[config.mk]
export PLATFORM = ihp-sg13g2
export DESIGN_NAME = uv_dbg_arb
export DESIGN_NICKNAME = d
export VERILOG_FILES = /design/src/rtl/uv_dbg_arb_pkg.sv /design/src/rtl/uv_dbg_rr2.sv /design/src/rtl/uv_dbg_arb.sv
export SDC_FILE = /design/constraint.sdc
export NUM_CORES = 1
export LEC_CHECK = 0
export BUFFER_PORTS_ARGS = -buffer_cell sg13g2_buf_2
export CAP_MARGIN = 5
export CORE_UTILIZATION = 33
export CTS_BUF_LIST = sg13g2_buf_4
export DETAILED_ROUTE_END_ITERATION = 8
export HOLD_SLACK_MARGIN = 0.05
export MAX_ROUTING_LAYER = Metal4
export PLACE_DENSITY_LB_ADDON = 0.12
export SLEW_MARGIN = 25
export SYNTH_ARGS = -nofsm -noshare
export SYNTH_HDL_FRONTEND = slang
export SYNTH_SLANG_ARGS = --single-unit
[constraint.sdc]
create_clock -name clk -period 1.2 [get_ports clk]
set_clock_uncertainty 0.05 [all_clocks]
set_input_delay 0.24 -clock clk [delete_from_list [all_inputs] [get_ports clk]]
set_output_delay 0.24 -clock clk [all_outputs]
set_load 0.005 [all_outputs]
[src/rtl/uv_dbg_arb_pkg.sv]
// Shared types and constants for the two-master debug port arbiter.
package uv_dbg_arb_pkg;

  typedef enum logic {
    ST_IDLE     = 1'b0,
    ST_WAIT_RSP = 1'b1
  } arb_state_e;

  localparam logic [1:0] DBG_EXCP_OK  = 2'b00;
  localparam logic [1:0] DBG_EXCP_TMO = 2'b11;

endpackage

[src/rtl/uv_dbg_rr2.sv]
// Two-way round-robin pick: a lone requester wins, a tie goes to prio.
module uv_dbg_rr2 (
  input  logic [1:0] vld,
  input  logic       prio,
  output logic       gnt
);

  always_comb begin
    gnt = 1'b0;
    case (vld)
      2'b01:   gnt = 1'b0;
      2'b10:   gnt = 1'b1;
      2'b11:   gnt = prio;
      default: gnt = 1'b0;
    endcase
  end

endmodule

[src/rtl/uv_dbg_arb.sv]
// Shares the single debug access port between m0 (JTAG DTM) and m1 (system-bus master),
// one transaction outstanding, with a synthesized error response on slave timeout.
module uv_dbg_arb
  import uv_dbg_arb_pkg::*;
#(
  parameter int ALEN    = 12,
  parameter int DLEN    = 32,
  parameter int MLEN    = DLEN / 8,
  parameter int TMO_CYC = 1024
) (
  input  logic            clk,
  input  logic            rst_n,
  input  logic            m0_req_vld,
  output logic            m0_req_rdy,
  input  logic            m0_req_read,
  input  logic [ALEN-1:0] m0_req_addr,
  input  logic [MLEN-1:0] m0_req_mask,
  input  logic [DLEN-1:0] m0_req_data,
  output logic            m0_rsp_vld,
  input  logic            m0_rsp_rdy,
  output logic [1:0]      m0_rsp_excp,
  output logic [DLEN-1:0] m0_rsp_data,
  input  logic            m1_req_vld,
  output logic            m1_req_rdy,
  input  logic            m1_req_read,
  input  logic [ALEN-1:0] m1_req_addr,
  input  logic [MLEN-1:0] m1_req_mask,
  input  logic [DLEN-1:0] m1_req_data,
  output logic            m1_rsp_vld,
  input  logic            m1_rsp_rdy,
  output logic [1:0]      m1_rsp_excp,
  output logic [DLEN-1:0] m1_rsp_data,
  output logic            dbg_req_vld,
  input  logic            dbg_req_rdy,
  output logic            dbg_req_read,
  output logic [ALEN-1:0] dbg_req_addr,
  output logic [MLEN-1:0] dbg_req_mask,
  output logic [DLEN-1:0] dbg_req_data,
  input  logic            dbg_rsp_vld,
  output logic            dbg_rsp_rdy,
  input  logic [1:0]      dbg_rsp_excp,
  input  logic [DLEN-1:0] dbg_rsp_data,
  output logic            arb_drop
);

  localparam int TW = $clog2(TMO_CYC);
  localparam logic [TW-1:0] TMO_LAST = TW'(TMO_CYC - 1);

  arb_state_e    state;
  logic          owner;
  logic          prio;
  logic [TW-1:0] tmo_cnt;
  logic          rsp_tmo;
  logic          drop_r;

  logic            gnt;
  logic            idle;
  logic            own_rsp_rdy;
  logic            rsp_vld_int;
  logic            req_hs;
  logic            rsp_hs;
  logic [1:0]      rsp_excp_int;
  logic [DLEN-1:0] rsp_data_int;

  uv_dbg_rr2 u_rr2 (
    .vld  ({m1_req_vld, m0_req_vld}),
    .prio (prio),
    .gnt  (gnt)
  );

  assign idle = (state == ST_IDLE);

  assign dbg_req_vld  = idle & (m0_req_vld | m1_req_vld);
  assign dbg_req_read = gnt ? m1_req_read : m0_req_read;
  assign dbg_req_addr = gnt ? m1_req_addr : m0_req_addr;
  assign dbg_req_mask = gnt ? m1_req_mask : m0_req_mask;
  assign dbg_req_data = gnt ? m1_req_data : m0_req_data;

  assign m0_req_rdy = idle & ~gnt & m0_req_vld & dbg_req_rdy;
  assign m1_req_rdy = idle &  gnt & m1_req_vld & dbg_req_rdy;
  assign req_hs     = dbg_req_vld & dbg_req_rdy;

  // Once the timeout response is raised the port is blocked so a late answer cannot alias it.
  assign own_rsp_rdy  = owner ? m1_rsp_rdy : m0_rsp_rdy;
  assign rsp_vld_int  = ~idle & (dbg_rsp_vld | rsp_tmo);
  assign rsp_excp_int = rsp_tmo ? DBG_EXCP_TMO : dbg_rsp_excp;
  assign rsp_data_int = rsp_tmo ? '0 : dbg_rsp_data;
  assign rsp_hs       = rsp_vld_int & own_rsp_rdy;
  assign dbg_rsp_rdy  = idle | (own_rsp_rdy & ~rsp_tmo);

  assign m0_rsp_vld  = rsp_vld_int & ~owner;
  assign m1_rsp_vld  = rsp_vld_int &  owner;
  assign m0_rsp_excp = m0_rsp_vld ? rsp_excp_int : DBG_EXCP_OK;
  assign m1_rsp_excp = m1_rsp_vld ? rsp_excp_int : DBG_EXCP_OK;
  assign m0_rsp_data = m0_rsp_vld ? rsp_data_int : '0;
  assign m1_rsp_data = m1_rsp_vld ? rsp_data_int : '0;

  assign arb_drop = drop_r;

  always_ff @(posedge clk or negedge rst_n) begin
    if (!rst_n) begin
      state   <= ST_IDLE;
      owner   <= 1'b0;
      prio    <= 1'b0;
      tmo_cnt <= '0;
      rsp_tmo <= 1'b0;
      drop_r  <= 1'b0;
    end else begin
      drop_r <= idle & dbg_rsp_vld;
      case (state)
        ST_IDLE: begin
          if (req_hs) begin
            state   <= ST_WAIT_RSP;
            owner   <= gnt;
            prio    <= ~gnt;
            tmo_cnt <= '0;
          end
        end
        ST_WAIT_RSP: begin
          if (rsp_hs) begin
            state   <= ST_IDLE;
            rsp_tmo <= 1'b0;
          end else if (!rsp_tmo && !dbg_rsp_vld) begin
            // A pending port response freezes the count, so it always beats the timeout.
            if (tmo_cnt == TMO_LAST) rsp_tmo <= 1'b1;
            else                     tmo_cnt <= tmo_cnt + 1'b1;
          end
        end
      endcase
    end
  end

endmodule
Word-level counts from Yosys, hierarchy flattened
Index checks and enable logic that the tools add are counted.
{ "word_totals": {"reg_bits": 15, "in_bits": 140, "out_inout_bits": 124, "elab_cells": 66} }
{ "classes": {"n_addsub": 1, "eq_ne": 7, "muxes": 23, "n_bitwise": 21, "n_reduce_logical": 8} }
{ "ops": {"columns": ["cell", "n"], "rows": [
  ["two-way mux 32 bit", 4],
  ["two-way mux 10 bit", 4],
  ["case mux 10 bit (2 select lines)", 1],
  ["bitwise AND 1 bit", 14],
  ["two-way mux 12 bit", 1],
  ["adder 10 x 1 -> 10 bit (second input constant)", 1],
  ["equality test 10 bit (second input constant)", 1],
  ["two-way mux 1 bit", 7],
  ["two-way mux 2 bit", 3],
  ["equality test 2 bit (second input constant)", 2],
  ["two-way mux 4 bit", 1],
  ["inequality test 2 x 1 -> 1 bit (second input constant)", 2],
  ["inequality test 2 bit (second input constant)", 2],
  ["NOT 1 bit", 4],
  ["case mux 1 bit (2 select lines)", 2],
  ["AND reduction 4 bit", 1],
  ["nonzero test 2 bit", 2],
  ["OR 1 bit", 3],
  ["AND reduction 3 bit", 1],
  ["logical NOT 1 bit", 2],
  ["AND reduction 2 bit", 1],
  ["logical AND 1 bit", 1]
]} }

Depth between registers and ports, before layout
Gate-level depths: netlist of the first run.
{ "logic_depth": {"depth_word": 6, "mapped_depth": 6, "mapped_depth_nobuf": 4} }

By module
From an unflattened synthesis of the first run, not the netlist that was laid out.
{ "hier_totals": {"cells_unflattened": 273, "area_unflattened_um2": 3411.1} }
{ "modules_own_cells": {"columns": ["module", "n_inst", "cells_per_inst", "area_each_um2", "seq_area_each_um2"], "rows": [
  ["uv_dbg_arb", 1, 271, 3392.9, 734.8],
  ["uv_dbg_rr2", 1, 2, 18.1, 0.0]
]} }

Worst setup path after synthesis of the first run
No wires, ideal clock.
{ "synth_path": {"path_type": "input to output", "from": "in m0_req_vld", "to": "out dbg_req_addr[0]", "t_arrival_ns": 0.860, "required_time_ns": 0.910, "setup_slack_ns": 0.050, "cell_stages": 5, "n_path_buf": 2, "cell_sequence": "inv_1 o21ai_1 buf_1 buf_1 mux2_1"} }
{ "synth_via": {"elab_chain_len": 3, "elab_cells_between_ends": 4, "classes_between": "2 x eq/ne; 2 x mux"} }
{ "synth_lines": {"columns": ["item", "line_no", "source"], "rows": [
  ["start: declaration", "uv_dbg_arb.sv:13", "input logic m0_req_vld,"],
  ["equality test 2 bit", "uv_dbg_rr2.sv:10", "case (vld)"],
  ["case mux 1 bit (2 select lines) *", "uv_dbg_rr2.sv:10", null],
  ["two-way mux 12 bit *", "uv_dbg_arb.sv:75", "assign dbg_req_addr = gnt ? m1_req_addr : m0_req_addr;"],
  ["end: declaration", "uv_dbg_arb.sv:36", "output logic [ALEN-1:0] dbg_req_addr,"]
]} }
Mark *: on every way between the ends. The rest lies on a longest branch, timed or not.

Final worst setup path of the first run
{ "layout_path": {"from": "reg prio", "to": "out dbg_req_mask[3]"} }
{ "layout_via": {"elab_chain_len": 2} }
{ "layout_lines": {"columns": ["item", "line_no", "source"], "rows": [
  ["start: declaration", "uv_dbg_arb.sv:51", "logic prio;"],
  ["start signal: assignment", "uv_dbg_arb.sv:115", "prio <= ~gnt;"],
  ["case mux 1 bit (2 select lines)", "uv_dbg_rr2.sv:10", null],
  ["two-way mux 4 bit", "uv_dbg_arb.sv:76", "assign dbg_req_mask = gnt ? m1_req_mask : m0_req_mask;"],
  ["end: declaration", "uv_dbg_arb.sv:37", "output logic [MLEN-1:0] dbg_req_mask,"]
]} }
Every way passes these cells.

==> flow_metrics.py, run 1 <==
metrics = {
    "clock_network": {
        "htreeDepth": 2,
        "clkSinkCount": 15,
        "clockRootBuffer": "buf_4",
        "cts_made_buffers": 5,
        "clk-insertion-delay-late_ns": 0.18,
        "clk_path_buf_depth": 2,
        "cts_tree": "done",
        "clkTransAtPathRegs_ns": 0.04,
        "ctsHoldBuffers": 0,
    },
    "detailed_routing": {
        "dr.pass1.iters": 4,
        "first_iter_violations": 187,
        "ant_nets": 0,
        "via_per_inst": 5.09,
        "wl_metal3_um": 7530,
        "drt-wirelength-per-cell_um": 29.8,
        "routed_wl_um": 17100,
        "vias": 2927,
        "wl_metal2_um": 8790,
        "drc_errors": 0,
        "wl_metal4_um": 788,
    },
    "yosys": {
        "yosys.area.top_type": "mux2_1",
        "synth_most_common_cell": "nor2_1",
        "syn_nets": 410,
        "postSynthAreaPerCell_um2": 12.4,
        "ys_warn_count": 1,
        "syn_area_um2": 3350,
        "synth.yosys.seq_area_share": 0.220,
        "synth_ff_type": "dfrbpq_1",
        "syn_inst": 270,
        "synth_top_area_frac": 0.282,
        "ys_seq_elements": 15,
        "synthTopCellsByArea": "mux2_1 28%, dfrbpq_1 22%, nor2_1 17%",
        "synthDistinctLibCells": 24,
        "synth.top_cells.by_count": "78 x nor2_1, 52 x mux2_1, 32 x nand2b_1",
    },
    "cells_and_area": {
        "drive_gt1_frac": 0.661,
        "antenna_cells": 0,
        "syn2layout_area_growth_pct": 111,
        "finish.net_count": 716,
        "nFillCells": 493,
        "final_util": 0.718,
    },
    "flow_run": {
        "maxCapViolations": 0,
    },
    "pwr": {
        "fin_total_pwr_mw": 3.55,
        "p_leak_nw": 245,
        "vdd_drop_max_uv": 5370,
        "p_per_area_nw_per_um2": 502,
        "combPwrFrac": 0.649,
        "p_sw_frac": 0.332,
        "clockPowerShare": 0.077,
        "switchingPower_mw": 1.18,
        "power.internal_mw": 2.37,
        "seq_power_share": 0.274,
    },
    "setup_path": {
        "critical_path_required_ns": 0.91,
        "critPathCaptureType": "output pin",
        "reg2reg_depth": 5,
        "critPathMaxFanout": 7,
        "critical_path_class": "reg2out",
        "startpoint_type": "register",
        "critical_path_arrival_ns": 1.08,
    },
    "timing": {
        "finalHoldViolCount": 0,
        "whs_ns": 0.246,
        "drv_fanout": 0,
        "max_slew.worst_pin.slew_ns": 0.239,
        "tns_ns": -10.85,
        "max_freq_mhz": 732,
        "period_share": 1.14,
        "setup_ws_ns": -0.166,
        "drv_slew": 0,
        "finalSetupViolations": 118,
        "period_needed_ns": 1.37,
        "rsz0062_at_grt": "true",
        "relSlewSlack": 0.905,
    },
    "global_routing": {
        "grt_pass1_vias": 2909,
        "grt_pass1_wl_um": 22600,
        "grt_usage": 0.158,
        "grt_max_degree": 9,
        "antenna_found_initial": 0,
        "gr-total-overflow": 0,
    },
    "status": {
        "status": "complete, but fails checks",
        "violations": "negative setup slack",
    },
    "die": {
        "die-area_um2": 18400,
        "row_count": 26,
        "pin_count": 264,
        "chipHeight_um": 136,
        "chipWidth_um": 136,
        "initial_utilization": 0.339,
        "nWellTaps": 0,
        "core_area_um2": 9860,
    },
    "placement": {
        "preCtsSetupSlack_ns": -0.106,
        "dp_hpwl_um": 14500,
        "place_congestion": 0.691,
        "numPortBuffers": 263,
    },
    "worst_hold_path": {
        "hold_class": "reg2reg",
        "hold_path_depth": 2,
    },
}
==> routing by layer <==
layer | up-vias | GRT usage | share of wire
Metal5 | - | - | 0
Metal4 | 0 | 0.00690 | 0.046
Metal3 | 88 | 0.170 | 0.44
Metal2 | 1318 | 0.292 | 0.51
Metal1 | 1521 | - | -
==> per-stage QoR <==
step	cells	cell area, µm²
floorplan	270	3350
global placement	560	6060
detailed placement	560	6060
CTS	571	6720
global route	575	7080
finish	575	7080
==> area by class of cell <==
| cell class | count | area (µm²) | share of cell area |
|---|---|---|---|
| sequential | 15 | 737 | 0.104 |
| clock inverter | 1 | 5.44 | 0.000769 |
| multi-input combinational | 225 | 2690 | 0.381 |
| clock buffer | 5 | 72.6 | 0.0103 |
| inverter | 10 | 72.6 | 0.0103 |
| timing repair buffer | 319 | 3490 | 0.494 |
==> layout by cell type, fill, tap and decap left out, drive strengths merged <==
cell type  count
inv           11
nand3b         3
dfrbpq        15
or3            1
a21o           1
a22oi          2
o21ai         15
or2            2
buf          324
a21oi          9
nor2          78
and2           3
and3           1
and4           2
mux2          52
nand2b        32
nand4          3
a221oi         1
nor2b          4
nand3          2
nand2          9
nor4           1
nor3           4
==> worst paths after layout <==
check	startpoint	slack, ns	to
setup / recovery	prio$_DFFE_PN0P_	-0.17	dbg_req_mask[3]
hold / removal	tmo_cnt[9]$_DFFE_PN0P_	0.25	tmo_cnt[9]$_DFFE_PN0P_
setup reg to reg	tmo_cnt[2]$_DFFE_PN0P_	0.07	tmo_cnt[9]$_DFFE_PN0P_
hold reg to reg	tmo_cnt[9]$_DFFE_PN0P_	0.25	tmo_cnt[9]$_DFFE_PN0P_
max in group asynchronous	rst_n	0.62	tmo_cnt[1]$_DFFE_PN0P_
min in group asynchronous	rst_n	0.26	tmo_cnt[3]$_DFFE_PN0P_
==> cell families (layout without fill, tap and decap cells) <==
kind of cell	count (synthesis)	in the layout	synth area share
and+or+nand+nor	145	145	0.359
muxes	52	52	0.282
AOI/OAI and AO/OA	28	28	0.0797
DFF	15	15	0.220
buffers and inverters	30	335	0.0597
==> registers in the layout (all words and copies together) (netlist names) <==
name	flops
owner	1
rsp_tmo	1
tmo_cnt	10
state	1
arb_drop	1
prio	1
==> power by group through the flow <==
stage	combinational, mW	sequential [mW]	clock (mW)
after floorplan	0.773	0.962	0
after global placement	1.70	0.968	0
after detailed placement	1.73	0.969	0
after CTS	2.10	0.960	0.278
after global routing	2.47	0.987	0.303
final	2.31	0.973	0.273
==> critical path, cell delays in order, from the launching register on <==
cell      delay [ns]
dfrbpq_1        0.18
o21ai_1         0.16
buf_2           0.13
buf_8           0.09
buf_16          0.08
mux2_1          0.16
buf_2           0.09
==> timing repair <==
action	in CTS	in global routing
pin swaps	35	7
endpoints found under the hold margin	0	0
setup buffers	5	5
setup endpoints to repair	109	123
gates resized for setup	90	42
Note: power is estimated with default switching activity, not from simulation.
==> run 2: changes to the inputs <==
- CELL_PAD_IN_SITES_DETAIL_PLACEMENT: not set -> 2
- CELL_PAD_IN_SITES_GLOBAL_PLACEMENT: not set -> 2
- CORE_UTILIZATION: 33 -> 15
==> run 2 against run 1 <==
The run still ends with negative setup slack unresolved. Critical path depth unchanged. Via count down 1.1%. Non-clock buffer count up 4. Clock power up 3%. Count of clock-buffer cells in the layout unchanged. Critical endpoint is now dbg_req_data[19]. Largest cell class unchanged. Highest routed layer unchanged.
==> flow_metrics.py, run 2 (synthesized netlist as in run 1, its figures left out) <==
metrics = {
    "status": {
        "status": "complete, but fails checks",
        "violations": "negative setup slack",
    },
    "clock_network": {
        "clk-insertion-delay-late_ns": 0.18,
        "cts_made_buffers": 5,
        "clkSinkCount": 15,
        "ctsHoldBuffers": 0,
        "clkTransAtPathRegs_ns": 0.04,
        "cts_tree": "done",
        "clk_path_buf_depth": 2,
        "htreeDepth": 2,
        "clockRootBuffer": "buf_4",
    },
    "setup_path": {
        "cpPeakStageDelay_ns": 0.19,
        "reg2reg_depth": 5,
        "critical_path_required_ns": 0.91,
        "path_cells": "o21ai_1 -> buf_2 -> buf_16 -> buf_8 -> mux2_1 -> buf_2",
        "rr_startpoint": "tmo_cnt[3]$_DFFE_PN0P_",
        "crit_path_frequent_cell": "buf_2",
        "critical_path_class": "reg2out",
        "crit_family": "buffers and inverters",
        "rr_endpoint": "tmo_cnt[6]$_DFFE_PN0P_",
        "crit_path_top_delay_cell": "dfrbpq_2",
        "worst-path-buf-inv": 4,
        "critical_path_arrival_ns": 1.04,
        "critPathCaptureType": "output pin",
        "reg2reg_slack_ns": 0.13,
        "startpoint_type": "register",
        "critPathMaxFanout": 7,
    },
    "die": {
        "row_count": 39,
        "initial_utilization": 0.153,
        "chipHeight_um": 184,
        "pin_count": 264,
        "chipWidth_um": 184,
        "core_area_um2": 21900,
        "nWellTaps": 0,
        "die-area_um2": 34000,
    },
    "detailed_routing": {
        "ant_nets": 0,
        "routed_wl_um": 19700,
        "first_iter_violations": 96,
        "drt-wirelength-per-cell_um": 33.9,
        "vias": 2896,
        "dr.pass1.iters": 4,
        "drc_errors": 0,
        "via_per_inst": 5.00,
    },
    "timing": {
        "finalHoldViolCount": 0,
        "max_slew.worst_pin.slew_ns": 0.232,
        "max_freq_mhz": 753,
        "whs_ns": 0.250,
        "period_share": 1.11,
        "relSlewSlack": 0.907,
        "setup_ws_ns": -0.127,
        "rsz0062_at_grt": "true",
        "drv_fanout": 0,
        "drv_slew": 0,
        "finalSetupViolations": 116,
        "tns_ns": -8.18,
        "period_needed_ns": 1.33,
    },
    "placement": {
        "numPortBuffers": 263,
        "place_congestion": 0.643,
        "preCtsSetupSlack_ns": -0.0732,
        "dp_hpwl_um": 17500,
        "dp_cells": 567,
        "dpl_cell_area_um2": 6220,
    },
    "cells_and_area": {
        "final_util": 0.328,
        "syn2layout_area_growth_pct": 115,
        "instances_no_fill": 579,
        "antenna_cells": 0,
        "max_flop_register": "tmo_cnt",
        "drive_gt1_frac": 0.658,
        "nFillCells": 1620,
        "post-route-cell-area_um2": 7200,
        "final_common_cell": "buf_2",
        "final_cell_mix": "268 x buf_2, 69 x nor2_2, 52 x mux2_1",
        "finish.net_count": 720,
        "largest_register_ffs": 10,
    },
    "global_routing": {
        "gr-usage-metal4": 0,
        "antenna_found_initial": 0,
        "gr-total-overflow": 0,
        "grt_max_degree": 9,
        "grt.busiest_layer": "Metal2",
        "grt_pass1_wl_um": 27300,
        "use_metal3": 0.115,
        "use_metal2": 0.185,
        "grt_usage": 0.101,
        "grt_pass1_vias": 3266,
    },
    "worst_hold_path": {
        "hold_path_depth": 3,
        "min_from": "dbg_rsp_vld",
        "hold_end": "arb_drop$_DFF_PN0_",
        "hold_class": "in2reg",
    },
    "pwr": {
        "p_per_area_nw_per_um2": 514,
        "vdd_drop_max_uv": 8110,
        "p_leak_nw": 964,
        "fin_total_pwr_mw": 3.70,
    },
    "flow_run": {
        "maxCapViolations": 0,
    },
}
## run 2: cell types whose count changed in the layout (fill, tap and decap cells not counted), sizes merged
cell	delta
buf	+4
## run 2: layout make-up
type / count / area (µm²) / area share
clock buffer: 5 / 72.6 / 0.0101
clock inverter: 1 / 5.44 / 0.000756
inverter: 10 / 81.6 / 0.0113
multi-input combinational: 225 / 2670 / 0.371
sequential: 15 / 737 / 0.102
timing repair buffer: 323 / 3630 / 0.505
## run 2: worst max-delay path by stage
stage                     start                to  slack (ns)  depth (start not counted)
2_1_floorplan        m0_req_vld   dbg_req_addr[0]        0.05                          5
3_3_place_gp         m0_req_vld  dbg_req_data[21]       -0.07                          7
3_5_place_dp         m0_req_vld  dbg_req_data[20]       -0.07                          7
4_1_cts        prio$_DFFE_PN0P_  dbg_req_data[22]       -0.13                          6
5_1_grt        prio$_DFFE_PN0P_  dbg_req_data[16]       -0.23                          6
6_report       prio$_DFFE_PN0P_  dbg_req_data[19]       -0.13                          6
## run 2: worst register-to-register path, stage delays in order (launching register included)
cell      delay, ns
dfrbpq_1       0.18
nand4_1        0.14
buf_4          0.13
nor3_1         0.17
mux2_1         0.21
o21ai_1        0.07
## run 2: power by group
group / switching [mW] / internal, mW
Clock: 0.126 / 0.155
Combinational: 1.04 / 1.42
Sequential: 0.0714 / 0.888
Total: 1.24 / 2.46
## run 2: metal layers
| layer | vias to the layer above | wire, µm |
|---|---|---|
| Metal5 | - | 0 |
| Metal4 | 0 | 304 |
| Metal3 | 24 | 8780 |
| Metal2 | 1344 | 10600 |
| Metal1 | 1528 | - |
## run 2: timing repair
item                                    4_1_cts  5_1_grt
endpoints found under the setup margin      120      127
resized for setup                           114       16
pin swaps                                    38        2
setup buffers                                 5        3
==> run 3: changes to the inputs <==
- RECOVER_POWER: not set -> 100
==> run 3 against run 2 <==
The run still ends with negative setup slack unresolved. Maximum frequency hardly changed. Worst setup slack barely moved. Critical endpoint unchanged. Largest power group unchanged. Clock power is essentially flat. Non-clock buffer count did not move. Largest cell class unchanged. Sequential power is essentially flat.
==> flow_metrics.py, run 3 (synthesized netlist as in run 1, its figures left out) <==
metrics = {
    "status": {
        "status": "complete, but fails checks",
        "violations": "negative setup slack",
    },
    "die": {
        "initial_utilization": 0.153,
        "nWellTaps": 0,
        "core_area_um2": 21900,
        "row_count": 39,
        "pin_count": 264,
        "die-area_um2": 34000,
        "chipHeight_um": 184,
        "chipWidth_um": 184,
    },
    "detailed_routing": {
        "wl_metal2_um": 10500,
        "drt-wirelength-per-cell_um": 33.9,
        "via_per_inst": 5.00,
        "routed_wl_um": 19600,
        "drc_errors": 0,
        "ant_nets": 0,
        "vias": 2894,
        "wl_metal3_um": 8790,
        "first_iter_violations": 92,
        "wl_metal4_um": 302,
        "dr.pass1.iters": 4,
    },
    "cells_and_area": {
        "finish.net_count": 720,
        "antenna_cells": 0,
        "final_util": 0.327,
        "max_flop_register": "tmo_cnt",
        "final_cell_mix": "262 x buf_2, 69 x nor2_2, 52 x mux2_1",
        "syn2layout_area_growth_pct": 114,
        "largest_register_ffs": 10,
        "final_common_cell": "buf_2",
        "drive_gt1_frac": 0.642,
        "post-route-cell-area_um2": 7170,
        "instances_no_fill": 579,
    },
    "timing": {
        "max_freq_mhz": 753,
        "period_share": 1.11,
        "rsz0062_at_grt": "true",
        "setup_ws_ns": -0.127,
        "period_needed_ns": 1.33,
        "tns_ns": -9.42,
        "drv_slew": 0,
        "whs_ns": 0.248,
        "max_slew.worst_pin.slew_ns": 0.267,
        "drv_fanout": 0,
        "finalHoldViolCount": 0,
        "finalSetupViolations": 116,
        "relSlewSlack": 0.893,
    },
    "clock_network": {
        "htreeDepth": 2,
        "ctsHoldBuffers": 0,
        "cts_tree": "done",
        "clkSinkCount": 15,
        "clk_path_buf_depth": 2,
        "clkTransAtPathRegs_ns": 0.04,
        "cts_made_buffers": 5,
        "clockRootBuffer": "buf_4",
        "clk-insertion-delay-late_ns": 0.18,
    },
    "flow_run": {
        "maxCapViolations": 0,
    },
    "pwr": {
        "fin_total_pwr_mw": 3.69,
        "p_per_area_nw_per_um2": 515,
        "vdd_drop_max_uv": 8110,
        "p_leak_nw": 965,
    },
    "setup_path": {
        "worst-path-buf-inv": 4,
        "rr_startpoint": "tmo_cnt[3]$_DFFE_PN0P_",
        "critical_path_class": "reg2out",
        "cpPeakStageDelay_ns": 0.19,
        "critical_path_depth": 6,
        "path_cells": "o21ai_1 -> buf_2 -> buf_16 -> buf_8 -> mux2_1 -> buf_2",
        "critical_path_arrival_ns": 1.04,
        "critical_path_required_ns": 0.91,
        "crit_path_top_delay_cell": "dfrbpq_2",
        "crit_path_frequent_cell": "buf_2",
        "crit_family": "buffers and inverters",
        "critPathMaxFanout": 7,
        "critPathCaptureType": "output pin",
        "startpoint_type": "register",
        "reg2reg_depth": 6,
        "rr_endpoint": "rsp_tmo$_DFFE_PN0P_",
        "reg2reg_slack_ns": 0.05,
    },
    "placement": {
        "place_congestion": 0.643,
        "dpl_cell_area_um2": 6220,
        "dp_hpwl_um": 17500,
        "preCtsSetupSlack_ns": -0.0732,
        "dp_cells": 567,
        "numPortBuffers": 263,
    },
    "global_routing": {
        "grt_max_degree": 9,
        "grt_usage": 0.101,
        "gr-total-overflow": 0,
        "grt_pass1_wl_um": 27300,
        "grt_pass1_vias": 3266,
        "antenna_found_initial": 0,
    },
    "worst_hold_path": {
        "hold_end": "arb_drop$_DFF_PN0_",
        "hold_path_depth": 3,
        "min_from": "dbg_rsp_vld",
        "hold_class": "in2reg",
    },
}
[run 3: cell count changes in the layout (fill, tap and decap cells not counted)]
cell,before,now
nor3_2,1,0
buf_4,10,8
buf_2,268,262
nor3_1,3,4
buf_1,23,31
[run 3: metal layers]
| layer | GRT usage | part of all wire | vias up |
|---|---|---|---|
| Metal1 | - | - | 1529 |
| Metal2 | 0.185 | 0.54 | 1341 |
| Metal3 | 0.115 | 0.45 | 24 |
| Metal4 | 0 | 0.015 | 0 |
| Metal5 | - | 0 | - |
[run 3: area by class of cell]
| class | count | area (µm²) |
|---|---|---|
| Sequential cell | 15 | 737 |
| Multi-Input combinational cell | 225 | 2660 |
| Clock inverter | 1 | 5.44 |
| Clock buffer | 5 | 72.6 |
| Timing Repair Buffer | 323 | 3610 |
| Inverter | 10 | 81.6 |
| Fill cell | 1622 | 14800 |
[run 3: repair_timing]
| action | 4_1_cts | 5_1_grt |
|---|---|---|
| resized for setup | 114 | 16 |
| endpoints found under the setup margin | 120 | 127 |
| setup buffers | 5 | 3 |
| pin swaps | 38 | 2 |
[run 3: tightest hold or removal path, stage by stage]
cell and delay (ns):
buf_2 0.06, buf_1 0.08, nor2b_1 0.07
[run 3: worst max-delay path by stage]
| stage | from | end | slack [ns] |
|---|---|---|---|
| 6_report | prio$_DFFE_PN0P_ | dbg_req_data[19] | -0.13 |
| 3_5_place_dp | m0_req_vld | dbg_req_data[20] | -0.07 |
| 2_1_floorplan | m0_req_vld | dbg_req_addr[0] | 0.05 |
| 4_1_cts | prio$_DFFE_PN0P_ | dbg_req_data[22] | -0.13 |
| 5_1_grt | prio$_DFFE_PN0P_ | dbg_req_data[16] | -0.23 |
| 3_3_place_gp | m0_req_vld | dbg_req_data[21] | -0.07 |
[run 3: power breakdown]
group	switching (mW)	internal (mW)	total, mW
sequential	0.0715	0.888	0.959
clock	0.127	0.155	0.283
combinational	1.04	1.41	2.45
total	1.24	2.45	3.69
